$ cat config.mk
export PLATFORM = ihp-sg13g2
export DESIGN_NAME = reg_access_sequencer
export DESIGN_NICKNAME = d
export VERILOG_FILES = /design/src/rtl/reg_access_sequencer.sv
export SDC_FILE = /design/constraint.sdc
export NUM_CORES = 1
export LEC_CHECK = 0
export BUFFER_PORTS_ARGS = -buffer_cell sg13g2_buf_2
export CORE_MARGIN = 35
export CORE_UTILIZATION = 51
export CTS_CLUSTER_SIZE = 5
export DETAILED_ROUTE_END_ITERATION = 10
export PLACE_DENSITY = 0.81
export SYNTH_ARGS = -nofsm -noshare
export SYNTH_HDL_FRONTEND = slang
export SYNTH_SLANG_ARGS = --single-unit
export TNS_END_PERCENT = 30
$ cat constraint.sdc
create_clock -name clk -period 1.15 [get_ports clk]
set_input_delay 0.0575 -clock clk [delete_from_list [all_inputs] [get_ports clk]]
set_output_delay 0.0575 -clock clk [all_outputs]
set_load 0.01 [all_outputs]
$ cat src/rtl/reg_access_sequencer.sv
// Register-file initiator: read two operands, run the ALU handshake, write back with setup/strobe/hold.
// Optional ALU watchdog enabled by defining ALU_WATCHDOG_EN.
module reg_access_sequencer #(
   parameter int DATA_W      = 16,
   parameter int ADDR_W      = 5,
   parameter int ALU_TIMEOUT = 255
) (
   input  logic              clk,
   input  logic              reset_n,
   input  logic              cmd_valid,
   output logic              cmd_ready,
   input  logic [ADDR_W-1:0] cmd_ra,
   input  logic [ADDR_W-1:0] cmd_rb,
   input  logic [ADDR_W-1:0] cmd_rd,
   input  logic              cmd_use_b,
   input  logic [DATA_W-1:0] cmd_imm,
   output logic [ADDR_W-1:0] regAddrA,
   output logic [ADDR_W-1:0] regAddrB,
   output logic [ADDR_W-1:0] regAddrD,
   output logic              regReA,
   output logic              regReB,
   output logic              regWeD,
   input  logic [DATA_W-1:0] busA,
   input  logic [DATA_W-1:0] busB,
   output logic [DATA_W-1:0] busD,
   output logic [DATA_W-1:0] alu_a,
   output logic [DATA_W-1:0] alu_b,
   output logic              alu_start,
   input  logic              alu_done,
   input  logic [DATA_W-1:0] alu_result,
   output logic              done,
   output logic              err
);

   typedef enum logic [2:0] {
      S_IDLE, S_READ, S_EXEC, S_WSETUP, S_WSTROBE, S_WHOLD
   } state_t;

   state_t              state_q, state_d;
   logic [ADDR_W-1:0]   ra_q, ra_d, rb_q, rb_d, rd_q, rd_d;
   logic                use_b_q, use_b_d;
   logic [DATA_W-1:0]   imm_q, imm_d;
   logic [DATA_W-1:0]   alu_a_q, alu_a_d, alu_b_q, alu_b_d;
   logic [DATA_W-1:0]   result_q, result_d;
   logic                first_q, first_d;
`ifdef ALU_WATCHDOG_EN
   logic [7:0]          wd_cnt_q, wd_cnt_d;
`endif

   // The EXEC cycle counter is 8 bits wide, so the timeout must fit it.
   if (ALU_TIMEOUT < 1 || ALU_TIMEOUT > 256) begin : g_bad_timeout
      $error("ALU_TIMEOUT must be in 1..256");
   end

   always_ff @(posedge clk) begin
      if (!reset_n) begin
         state_q  <= S_IDLE;
         ra_q     <= '0;
         rb_q     <= '0;
         rd_q     <= '0;
         use_b_q  <= 1'b0;
         imm_q    <= '0;
         alu_a_q  <= '0;
         alu_b_q  <= '0;
         result_q <= '0;
         first_q  <= 1'b0;
`ifdef ALU_WATCHDOG_EN
         wd_cnt_q <= '0;
`endif
      end else begin
         state_q  <= state_d;
         ra_q     <= ra_d;
         rb_q     <= rb_d;
         rd_q     <= rd_d;
         use_b_q  <= use_b_d;
         imm_q    <= imm_d;
         alu_a_q  <= alu_a_d;
         alu_b_q  <= alu_b_d;
         result_q <= result_d;
         first_q  <= first_d;
`ifdef ALU_WATCHDOG_EN
         wd_cnt_q <= wd_cnt_d;
`endif
      end
   end

   always_comb begin
      state_d   = state_q;
      ra_d      = ra_q;
      rb_d      = rb_q;
      rd_d      = rd_q;
      use_b_d   = use_b_q;
      imm_d     = imm_q;
      alu_a_d   = alu_a_q;
      alu_b_d   = alu_b_q;
      result_d  = result_q;
      first_d   = first_q;
`ifdef ALU_WATCHDOG_EN
      wd_cnt_d  = wd_cnt_q;
`endif
      cmd_ready = 1'b0;
      regReA    = 1'b0;
      regReB    = 1'b0;
      regWeD    = 1'b0;
      alu_start = 1'b0;
      done      = 1'b0;
      err       = 1'b0;
      case (state_q)
         S_IDLE: begin
            cmd_ready = 1'b1;
            if (cmd_valid) begin
               ra_d    = cmd_ra;
               rb_d    = cmd_rb;
               rd_d    = cmd_rd;
               use_b_d = cmd_use_b;
               imm_d   = cmd_imm;
               state_d = S_READ;
            end
         end
         S_READ: begin
            regReA  = 1'b1;
            regReB  = use_b_q;
            alu_a_d = busA;
            alu_b_d = use_b_q ? busB : imm_q;
            first_d = 1'b1;
`ifdef ALU_WATCHDOG_EN
            wd_cnt_d = '0;
`endif
            state_d = S_EXEC;
         end
         S_EXEC: begin
            alu_start = first_q;
            first_d   = 1'b0;
            if (alu_done) begin
               result_d = alu_result;
               // r0 is never written: finish straight from EXEC.
               if (rd_q != '0) begin
                  state_d = S_WSETUP;
               end else begin
                  done    = 1'b1;
                  state_d = S_IDLE;
               end
            end
`ifdef ALU_WATCHDOG_EN
            else if (wd_cnt_q == 8'(ALU_TIMEOUT - 1)) begin
               err     = 1'b1;
               state_d = S_IDLE;
            end else begin
               wd_cnt_d = wd_cnt_q + 8'd1;
            end
`endif
         end
         S_WSETUP:  state_d = S_WSTROBE;
         S_WSTROBE: begin
            regWeD  = 1'b1;
            state_d = S_WHOLD;
         end
         S_WHOLD: begin
            done    = 1'b1;
            state_d = S_IDLE;
         end
         default:   state_d = S_IDLE;
      endcase
   end

   assign regAddrA = ra_q;
   assign regAddrB = rb_q;
   assign regAddrD = rd_q;
   assign busD     = result_q;
   assign alu_a    = alu_a_q;
   assign alu_b    = alu_b_q;

endmodule
# Yosys cells after proc, flatten, opt, wreduce, memory -nomap -nowiden
# Cells that the tools add are included.
[word_totals]
regBits = 84
rom_bits = 0
ram_bits = 0
mem_count = 0
elab_cells = 37
latchBits = 0
input_bits = 84
[classes]
n_bitwise = 0
shift = 0
order_cmp = 0
muxes = 14
div_mod_pow = 0
n_addsub = 0
multipliers = 0
reduce_logical = 6
n_eq_ne = 7
[ops]
columns = ["operator", "count"]
rows = [
  ["16-bit two-way mux", 1],
  ["3-bit case mux with 5 select lines", 1],
  ["1-bit two-way mux", 7],
  ["3-bit by 2-bit equality test with 1-bit output, second input constant", 2],
  ["3-bit equality test, second input constant", 2],
  ["3-bit two-way mux", 2],
  ["2-bit AND reduction", 3],
  ["5-bit nonzero test", 1],
  ["2-bit inequality test, second input constant", 2],
  ["1-bit case mux with 2 select lines", 2],
  ["3-bit by 1-bit equality test with 1-bit output, second input constant", 1],
  ["3-bit logical NOT", 1],
  ["2-bit two-way mux", 1],
  ["2-bit nonzero test", 1],
]

# Logic depth before layout (Yosys ltp)
# Gate-level depths: netlist of run 1.
[logic_depth]
ltp_word = 4
depth_mapped = 7

# Worst setup path after synthesis of run 1
# No wires, ideal clock.
[synth_path]
path_kind = "register -> register"
start = "register state_q[0]"
end = "register imm_q[0]"
setup_ps = 126
path_stages_with_launch = 8
slack_ps = 292
required_ps = 1024
t_arrival_ps = 732
path_cell_list = "dfrbpq_1 -> buf_8 -> or2_1 -> buf_4 -> buf_8 -> buf_8 -> o21ai_1 -> a21oi_1"
[synth_between]
elab_chain_cells = 2
[synth_lines]
columns = ["element", "line", "text"]
rows = [
  ["start, declared", "39", "state_t state_q, state_d;"],
  ["start signal, assigned", "71", "state_q <= state_d;"],
  ["3-bit logical NOT", "108", "case (state_q)"],
  ["2-bit AND reduction (no source line)", "--", ""],
  ["end signal, assigned", "76", "imm_q <= imm_d;"],
  ["end, declared", "42", "logic [DATA_W-1:0] imm_q, imm_d;"],
]
# Every way passes these cells.
# A chain may end at the register's enable or synchronous reset.

# Worst setup path in the final report of run 1
[layout_path]
start = "register state_q[0]"
end = "output done"
[layout_between]
elab_chain_cells = 2
word_cells_on_any_way = 3
cone_classes = "2 x eq/ne; 1 x mux"
[layout_lines]
columns = ["element", "line", "text"]
rows = [
  ["3-bit equality test / 3-bit by 2-bit equality test with 1-bit output (equally long branches)", "108", ""],
  ["1-bit case mux with 2 select lines (*)", "108", ""],
  ["end, declared", "31", "output logic done,"],
]
# Every way passes the cells marked *; elsewhere a longest branch is shown, timed or not.

==> results of run 1 <==
-- worst paths after layout --
| path | startpoint | endpoint |
|---|---|---|
| setup / recovery | state_q[0]$_SDFFE_PN0P_ | done |
| hold reg to reg | alu_b[14]$_SDFFE_PN0P_ | alu_b[14]$_SDFFE_PN0P_ |
| setup reg to reg | state_q[0]$_SDFFE_PN0P_ | regAddrB[3]$_SDFFE_PN0P_ |
| hold / removal | cmd_valid | state_q[0]$_SDFFE_PN0P_ |
-- placed cells by master (no fill, tap or decap), types with 2 or more instances in the layout --
cell type	n
buf_2	172
tiehi	84
a21oi_1	81
dfrbpq_1	80
nand3_1	66
o21ai_1	66
dlygate4sd3_1	66
buf_1	63
nor3_1	33
buf_8	19
mux2_1	16
inv_1	14
nor2_2	5
buf_4	5
and2_1	4
nand2b_1	4
dfrbpq_2	4
nor2b_2	3
or2_1	2
nor2_1	2
-- layer usage --
metal   part of all wire [%]  vias to the layer above  track usage [%]  routed length (um)
Metal1                     -                     2238                -                   -
Metal2                    56                     2081             21.7               12800
Metal3                    41                      113             11.4                9320
Metal4                   2.3                        0            0.119                 527
Metal5                     0                        -                0                   0
-- cell families after synthesis --
group	count (synthesis)	share of synthesized area [%]
multiplexers	16	3.89
buffers and inverters	51	7.27
AO/OA/AOI/OAI	150	18.4
other	2	0.195
AND/OR/NAND/NOR	124	15.1
flip-flops	84	55.1
-- registers in the layout (all words and copies together), names as in the netlist --
| name | flops |
|---|---|
| alu_a | 16 |
| alu_b | 16 |
| busD | 16 |
| imm_q | 16 |
| regAddrA | 5 |
| regAddrB | 5 |
| regAddrD | 5 |
| state_q | 3 |
| first_q | 1 |
| use_b_q | 1 |
-- power by group through the flow --
stage          Sequential [mW]  Combinational, mW  Clock (mW)
2_1_floorplan             4.33              0.495           0
3_3_place_gp              4.32              0.827           0
3_5_place_dp              4.33              0.852           0
4_1_cts                   4.28               1.01        1.90
5_1_grt                   4.30               1.16        2.01
6_report                  4.29               1.06        1.86
-- critical path, stage by stage (launching register included) --
cell      delay, ns
dfrbpq_2       0.19
or2_1          0.15
buf_8          0.10
buf_8          0.07
nor2_2         0.04
a21o_1         0.12
buf_8          0.08
-- layout make-up --
cell class | instances | area [sq um] | area share, %
Clock inverter | 12 | 65.3 | 0.581
Multi-Input combinational cell | 290 | 2820 | 25.1
Sequential cell | 84 | 4120 | 36.6
Timing Repair Buffer | 308 | 3220 | 28.7
Tie cell | 85 | 617 | 5.48
Inverter | 2 | 10.9 | 0.0968
Clock buffer | 17 | 392 | 3.48
-- stage by stage --
stage	TNS (ns)	hold slack, ns	power, mW	instance area [sq um]	util [%]
finish	0	0.0269	7.21	11300	79.7
floorplan	0	0.147	4.82	8070	-
global placement	0	0.233	5.14	9530	67.5
global route	-0.0665	0.00141	7.46	11300	79.7
detailed placement	0	0.236	5.18	9530	67.5
CTS	-0.000464	0.00951	7.19	11100	78.9
-- what timing repair did --
action | in CTS | in global routing
pin swaps | 0 | 3
gates cloned | 0 | 0
hold buffers | 66 | 0
setup buffers | 8 | 4
setup endpoints to repair | 3 | 8
resized for setup | 6 | 17
hold endpoints to repair | 66 | 0
==> results.py, run 1 <==
metrics = {
    "run_status": {
        "status": "finished, violations left",
        "violations": "fanout limit",
    },
    "synthesis": {
        "synthCells": 427,
        "syn_area_sq_um": 7460,
        "synthTopCellsByArea": "dfrbpq_1 55%, a21oi_1 9.8%, nand3_1 8.0%",
        "synth_area_leader_cell": "dfrbpq_1",
        "ys_warn_count": 1,
        "ys_ff_latch": 84,
        "synth_top_area_share_pct": 55.1,
        "yosysMostFrequentCell": "dfrbpq_1",
        "synth_common_cells": "84 x dfrbpq_1, 81 x a21oi_1, 66 x nand3_1, 66 x o21ai_1, 33 x nor3_1",
        "yosysSeqAreaShare_pct": 55.1,
        "synth_cell_types": 27,
        "avgSynthCellArea_sq_um": 17.5,
        "synthFlopType": "dfrbpq_1",
    },
    "layout": {
        "n_fill_cell": 576,
        "area_delta_synth_final_pct": 50.8,
        "drive_above_1_share_pct": 26.3,
        "final_cells": 798,
        "nets": 872,
        "diodes": 0,
    },
    "sta": {
        "worstMarginPinSlew_ns": 0.190,
        "finalWorstSetupSlack_ns": 0.00917,
        "post-route-period-util_pct": 99.2,
        "max_freq_mhz": 877,
        "rsz0062_at_grt": "yes",
        "hold_viol_final": 0,
        "fin_skew_ns": 0.00366,
        "drv_fanout": 1,
        "setup-violations-final": 0,
        "timing.final.crit_period_ns": 1.14,
        "drv_slew": 0,
        "slew_headroom_pct": 92.4,
    },
    "worst_setup_path": {
        "endpoint_kind": "output pin",
        "ff2ff_path_depth": 7,
        "cp.required_ns": 1.09,
        "cp_data_arrival_time_ns": 1.08,
        "crit_type": "reg2out",
        "crit_path_max_fanout": 4,
        "ff2ff_setup_slack_ns": 0.03,
        "crit_path_start_kind": "flop",
    },
    "worst_hold_path": {
        "hold_path_depth": 4,
        "hp-class": "in2reg",
    },
    "clocking": {
        "insertion_delay_ns": 0.33,
        "numCtsBuffers": 17,
        "htree_levels": 4,
        "root_buffer": "buf_4",
        "clock_path_buffers": 2,
        "clock_sinks": 84,
        "tritoncts": "done",
        "clk_pin_slew_worst_paths_ns": 0.03,
    },
    "global_route": {
        "grt_overflow": 0,
        "grt_pass1_vias": 4370,
        "grt_pass1_wl_um": 32800,
        "grtUsageTotal_pct": 8.04,
        "antenna_found_initial": 0,
        "grt_max_degree": 17,
    },
    "power_and_ir_drop": {
        "power.internal_mw": 5.81,
        "p_leak_nw": 267,
        "powerDensity_nw_per_um2": 641,
        "sequentialPowerShare_pct": 59.5,
        "vdd_drop_max_mv": 18.3,
        "pwr-share-clk_pct": 25.8,
        "power_switching_mw": 1.40,
        "swShare_pct": 19.4,
        "p_comb_share_pct": 14.7,
    },
    "placement": {
        "dp_cells": 691,
        "hpwl_um": 16900,
        "port_buffers": 152,
        "pre_cts_slack_ns": 0.122,
        "gp_congestion": 0.561,
    },
    "drt": {
        "routed-via-count": 4432,
        "via_per_inst": 5.55,
        "drt_pre_antenna_iters": 4,
        "detail-route-antenna-nets": 0,
        "routed_wl_um": 22600,
        "drc_errors": 0,
        "wl_per_cell_um": 28.4,
        "drt_iter0_drc": 278,
    },
    "floorplan": {
        "die_w_um": 191,
        "die-area_sq_um": 36500,
        "die_y_um": 191,
        "nWellTaps": 0,
        "core_region_area_sq_um": 14100,
        "io-pin-count": 154,
        "num_rows": 31,
        "initial_core_util_pct": 52.9,
    },
    "flow_run": {
        "cap_violations": 0,
    },
}
No activity file was read; power rests on OpenSTA's default activity.
==> run 2, diff against run 1 <==
Settings changed: BUFFER_PORTS_ARGS -buffer_cell sg13g2_buf_2 to -buffer_cell sg13g2_buf_4.
==> results.py, run 2 (synthesis gave the netlist of run 1 again) <==
metrics = {
    "floorplan": {
        "initial_core_util_pct": 52.9,
        "die-area_sq_um": 36500,
        "io-pin-count": 154,
        "die_y_um": 191,
        "nWellTaps": 0,
        "core_region_area_sq_um": 14100,
        "die_w_um": 191,
        "num_rows": 31,
    },
    "worst_setup_path": {
        "endpoint_kind": "output pin",
        "crit_path_start_kind": "flop",
        "crit_type": "reg2out",
        "r2r_start": "state_q[2]$_SDFFE_PN0P_",
        "cp_data_arrival_time_ns": 1.07,
        "crit_path_max_fanout": 4,
        "critPathLaunch": "state_q[2]$_SDFFE_PN0P_",
        "cp.required_ns": 1.09,
        "ff2ff_path_depth": 7,
    },
    "global_route": {
        "grt_max_degree": 17,
        "antenna_found_initial": 0,
        "grt_overflow": 0,
        "grt_pass1_wl_um": 34100,
        "grt_pass1_vias": 4589,
        "grtUsageTotal_pct": 8.34,
    },
    "placement": {
        "pre_cts_slack_ns": 0.119,
        "hpwl_um": 17300,
        "gp_congestion": 0.556,
        "port_buffers": 152,
        "dp_cells": 684,
    },
    "worst_hold_path": {
        "hp-class": "in2reg",
        "hold_path_depth": 4,
        "holdCritStartpoint": "busB[14]",
    },
    "clocking": {
        "clk_pin_slew_worst_paths_ns": 0.03,
        "insertion_delay_ns": 0.33,
        "root_buffer": "buf_4",
        "tritoncts": "done",
        "numCtsBuffers": 17,
        "clock_sinks": 84,
        "clock_path_buffers": 2,
        "htree_levels": 4,
    },
    "layout": {
        "nets": 867,
        "n_fill_cell": 435,
        "area_delta_synth_final_pct": 62.6,
        "mostFrequentLayoutCells": "159 x buf_4, 84 x tiehi, 81 x a21oi_1, 81 x dfrbpq_1, 67 x dlygate4sd3_1",
        "diodes": 0,
        "drive_above_1_share_pct": 26.2,
        "final_cells": 793,
        "final_common_cell": "buf_4",
    },
    "power_and_ir_drop": {
        "p_total_mw": 7.36,
        "vdd_drop_max_mv": 24.3,
        "p_leak_nw": 254,
        "powerDensity_nw_per_um2": 607,
    },
    "drt": {
        "drt_iter0_drc": 255,
        "routed-via-count": 4428,
        "wl_per_cell_um": 29.1,
        "detail-route-antenna-nets": 0,
        "drt_pre_antenna_iters": 4,
        "drc_errors": 0,
        "routed_wl_um": 23100,
        "via_per_inst": 5.58,
    },
    "sta": {
        "hold_viol_final": 0,
        "drv_fanout": 1,
        "drv_slew": 0,
        "timing.final.crit_period_ns": 1.13,
        "rsz0062_at_grt": "yes",
        "post-route-period-util_pct": 97.9,
        "fin_setup_tns_ns": 0,
        "slew_headroom_pct": 91.9,
        "fin_skew_ns": 0.00356,
        "worstMarginPinSlew_ns": 0.204,
        "finalWorstSetupSlack_ns": 0.0237,
        "setup-violations-final": 0,
        "max_freq_mhz": 888,
    },
    "run_status": {
        "status": "finished, violations left",
        "violations": "fanout limit",
    },
    "flow_run": {
        "cap_violations": 0,
    },
}
==> run 2: changes by cell type in the layout (fill, tap and decap cells not counted), moves of 5 or more <==
| cell | delta |
|---|---|
| buf_8 | +5 |
| buf_4 | +154 |
| buf_1 | -5 |
| buf_2 | -160 |
==> run 2: what timing repair did <==
action	CTS	global route
endpoints found under the hold margin	66	0
pin swaps	2	3
gates resized for setup	16	11
setup buffers	8	5
endpoints found under the setup margin	5	6
hold buffers	67	0
==> run 2: stage by stage <==
stage               hold slack [ns]  util, %  area [sq um]
finish                       0.0510     85.9         12100
global route                 0.0295     85.9         12100
CTS                          0.0314     85.1         12000
detailed placement            0.235     73.2         10300
global placement              0.232     73.2         10300
floorplan                     0.147        -          8070
==> run 2: final cells by class <==
type,count,area (sq um),share of cell area [%]
clock inverters,12,65.3,0.538
flip-flops and latches,84,4120,34.0
tie cells,85,617,5.08
inverters,2,10.9,0.0897
clock buffers,17,392,3.23
multi-input cells,290,2820,23.3
repair buffers,303,4110,33.8
==> run 2: where the power goes <==
part | switching [mW] | internal (mW) | total [mW]
clock | 0.785 | 1.08 | 1.86
combinational | 0.549 | 0.662 | 1.21
sequential | 0.0840 | 4.21 | 4.29
total | 1.42 | 5.95 | 7.36
==> run 2: per-layer routing <==
| metal | share of wire [%] | global-route usage [%] | wire [um] |
|---|---|---|---|
| Metal3 | 41 | 12.0 | 9460 |
| Metal2 | 55 | 22.2 | 12700 |
| Metal4 | 4.1 | 0.298 | 956 |
| Metal5 | 0 | 0 | 0 |
==> run 2: path summary, 6_finish.rpt <==
| kind | end | slack (ns) |
|---|---|---|
| max | done | 0.02 |
| min | alu_b[14]$_SDFFE_PN0P_ | 0.05 |
| max reg2reg | imm_q[2]$_SDFFE_PN0P_ | 0.05 |
| min reg2reg | alu_b[15]$_SDFFE_PN0P_ | 0.30 |
==> run 2: worst max-delay path, stage by stage, from the launching register on <==
cell and delay [ns]:
dfrbpq_2 0.21, or2_1 0.14, buf_8 0.09, buf_8 0.07, nor2_2 0.04, a21o_1 0.12
buf_8 0.08
==> run 3, diff against run 2 <==
Settings changed: HOLD_SLACK_MARGIN set to 0.15.
==> results.py, run 3 (synthesis gave the netlist of run 1 again) <==
metrics = {
    "floorplan": {
        "die_w_um": 191,
        "die_y_um": 191,
        "core_region_area_sq_um": 14100,
        "num_rows": 31,
        "die-area_sq_um": 36500,
        "io-pin-count": 154,
        "initial_core_util_pct": 52.9,
        "nWellTaps": 0,
    },
    "drt": {
        "wl_per_cell_um": 30.6,
        "routed_wl_um": 24800,
        "detail-route-antenna-nets": 0,
        "drt_iter0_drc": 319,
        "drc_errors": 0,
        "via_per_inst": 5.73,
        "drt_pre_antenna_iters": 4,
        "routed-via-count": 4642,
    },
    "placement": {
        "port_buffers": 152,
        "placed_area_sq_um": 10300,
        "gp_congestion": 0.556,
        "hpwl_um": 17300,
    },
    "sta": {
        "timing.final.crit_period_ns": 1.14,
        "worstMarginPinSlew_ns": 0.217,
        "slew_headroom_pct": 91.3,
        "fin_skew_ns": 0.00368,
        "hold_viol_final": 0,
        "drv_slew": 0,
        "setup-violations-final": 0,
        "rsz0062_at_grt": "yes",
        "drv_fanout": 1,
        "post-route-period-util_pct": 99.2,
        "max_freq_mhz": 876,
    },
    "worst_setup_path": {
        "timing.rr.end": "imm_q[7]$_SDFFE_PN0P_",
        "endpoint_kind": "flop",
        "slowest_stage": "dfrbpq_2",
        "cp_data_arrival_time_ns": 1.34,
        "ff2ff_path_depth": 7,
        "cp_cell_sequence": "or2_1 -> buf_1 -> buf_1 -> buf_2 -> buf_1 -> o21ai_1 -> a21oi_1",
        "critPathLaunch": "state_q[2]$_SDFFE_PN0P_",
        "ff2ff_setup_slack_ns": 0.009,
        "crit_path_max_fanout": 8,
        "cp_common_cell": "buf_1",
        "cp.required_ns": 1.35,
        "endpoint": "imm_q[7]$_SDFFE_PN0P_",
        "slowest_delay_ns": 0.21,
        "crit_path_start_kind": "flop",
        "crit_type": "reg2reg",
        "r2r_start": "state_q[2]$_SDFFE_PN0P_",
    },
    "layout": {
        "final_area_sq_um": 12400,
        "drive_above_1_share_pct": 25.8,
        "finish.utilization_pct": 87.9,
        "n_fill_cell": 398,
        "mostFrequentLayoutCells": "158 x buf_4, 84 x tiehi, 83 x dlygate4sd3_1, 81 x a21oi_1, 81 x dfrbpq_1",
        "area_delta_synth_final_pct": 66.3,
        "nets": 884,
        "final_common_cell": "buf_4",
        "diodes": 0,
    },
    "global_route": {
        "grt_max_degree": 17,
        "grt_pass1_vias": 4711,
        "grt_overflow": 0,
        "grt_pass1_wl_um": 35700,
        "grtUsagemetal2_pct": 23.5,
        "busiest_layer": "Metal2",
        "antenna_found_initial": 0,
        "grtUsagemetal4_pct": 0.298,
        "grtUsageTotal_pct": 8.72,
        "gr-usage-metal3_pct": 12.3,
    },
    "run_status": {
        "violations": "fanout limit",
        "status": "finished, violations left",
    },
    "power_and_ir_drop": {
        "pwr-share-clk_pct": 25.1,
        "p_total_mw": 7.43,
        "p_comb_share_pct": 17.1,
        "p_leak_nw": 246,
        "swShare_pct": 19.5,
        "powerDensity_nw_per_um2": 599,
        "sequentialPowerShare_pct": 57.8,
        "power_switching_mw": 1.45,
        "vdd_drop_max_mv": 12.7,
        "power.internal_mw": 5.98,
    },
    "clocking": {
        "clk_pin_slew_worst_paths_ns": 0.04,
        "root_buffer": "buf_4",
        "tritoncts": "done",
        "insertion_delay_ns": 0.33,
        "clock_path_buffers": 2,
        "numCtsBuffers": 17,
        "clock_sinks": 84,
        "htree_levels": 4,
    },
    "flow_run": {
        "cap_violations": 0,
    },
    "worst_hold_path": {
        "hold_path_depth": 4,
        "hp-class": "in2reg",
    },
}
==> run 3: cell types whose count changed in the layout (fill, tap and decap cells not counted) <==
cell and change:
dlygate4sd3_1 +16, buf_2 +1, buf_4 -1, buf_8 +1
==> run 3: area by class of cell <==
cell class / instances / area [sq um] / share of cell area (%)
clock buffer: 17 / 392 / 3.16
clock inverter: 12 / 65.3 / 0.526
inverter: 2 / 10.9 / 0.0877
multi-input combinational: 290 / 2820 / 22.7
sequential: 84 / 4120 / 33.2
tie: 85 / 617 / 4.97
timing repair buffer: 320 / 4390 / 35.3
==> run 3: worst min-delay path by stage <==
stage | start | to | slack (ns)
after floorplan | reset_n | state_q[1]$_SDFFE_PN0P_ | 0.15
after global placement | alu_result[15] | busD[15]$_SDFFE_PN0P_ | 0.23
after detailed placement | cmd_imm[8] | imm_q[8]$_SDFFE_PN0P_ | 0.24
after CTS | alu_result[6] | busD[6]$_SDFFE_PN0P_ | 0.26
after global routing | cmd_ra[0] | regAddrA[0]$_SDFFE_PN0P_ | 0.27
final | cmd_rd[1] | regAddrD[1]$_SDFFE_PN0P_ | 0.29
==> run 3: power groups by stage <==
stage | sequential, mW | combinational, mW | clock [mW]
2_1_floorplan | 4.33 | 0.495 | 0
4_1_cts | 4.29 | 1.19 | 1.90
3_5_place_dp | 4.33 | 0.976 | 0
5_1_grt | 4.30 | 1.37 | 2.01
3_3_place_gp | 4.32 | 0.954 | 0
6_report | 4.29 | 1.27 | 1.87
==> run 3: stage by stage <==
stage	std cells	TNS [ns]	worst slack, ns	hold WS (ns)
after CTS	804	0	0.00451	0.261
final	810	0	0.00898	0.291
after floorplan	510	0	0.292	0.147
after detailed placement	684	0	0.119	0.235
after global placement	684	0	0.195	0.232
after global routing	810	-0.267	-0.0404	0.269
==> run 3: timing repair <==
action | CTS | global route
endpoints found under the hold margin | 82 | 0
pin swaps | 2 | 5
resized for setup | 16 | 13
setup buffers | 8 | 6
hold buffers | 83 | 0
endpoints found under the setup margin | 5 | 7
==> run 3: routing by layer <==
| layer | routed length (um) | share of wire, % |
|---|---|---|
| Metal2 | 13400 | 54 |
| Metal5 | 18 | 0.073 |
| Metal4 | 1360 | 5.5 |
| Metal3 | 10000 | 40 |
==> run 3: worst max-delay path, delay by kind of cell, from the launching register on <==
family,cells,cell delay [ns]
and+or+nand+nor,1,0.14
AOI/OAI and AO/OA,2,0.27
buffers and inverters,4,0.38
DFF,1,0.21
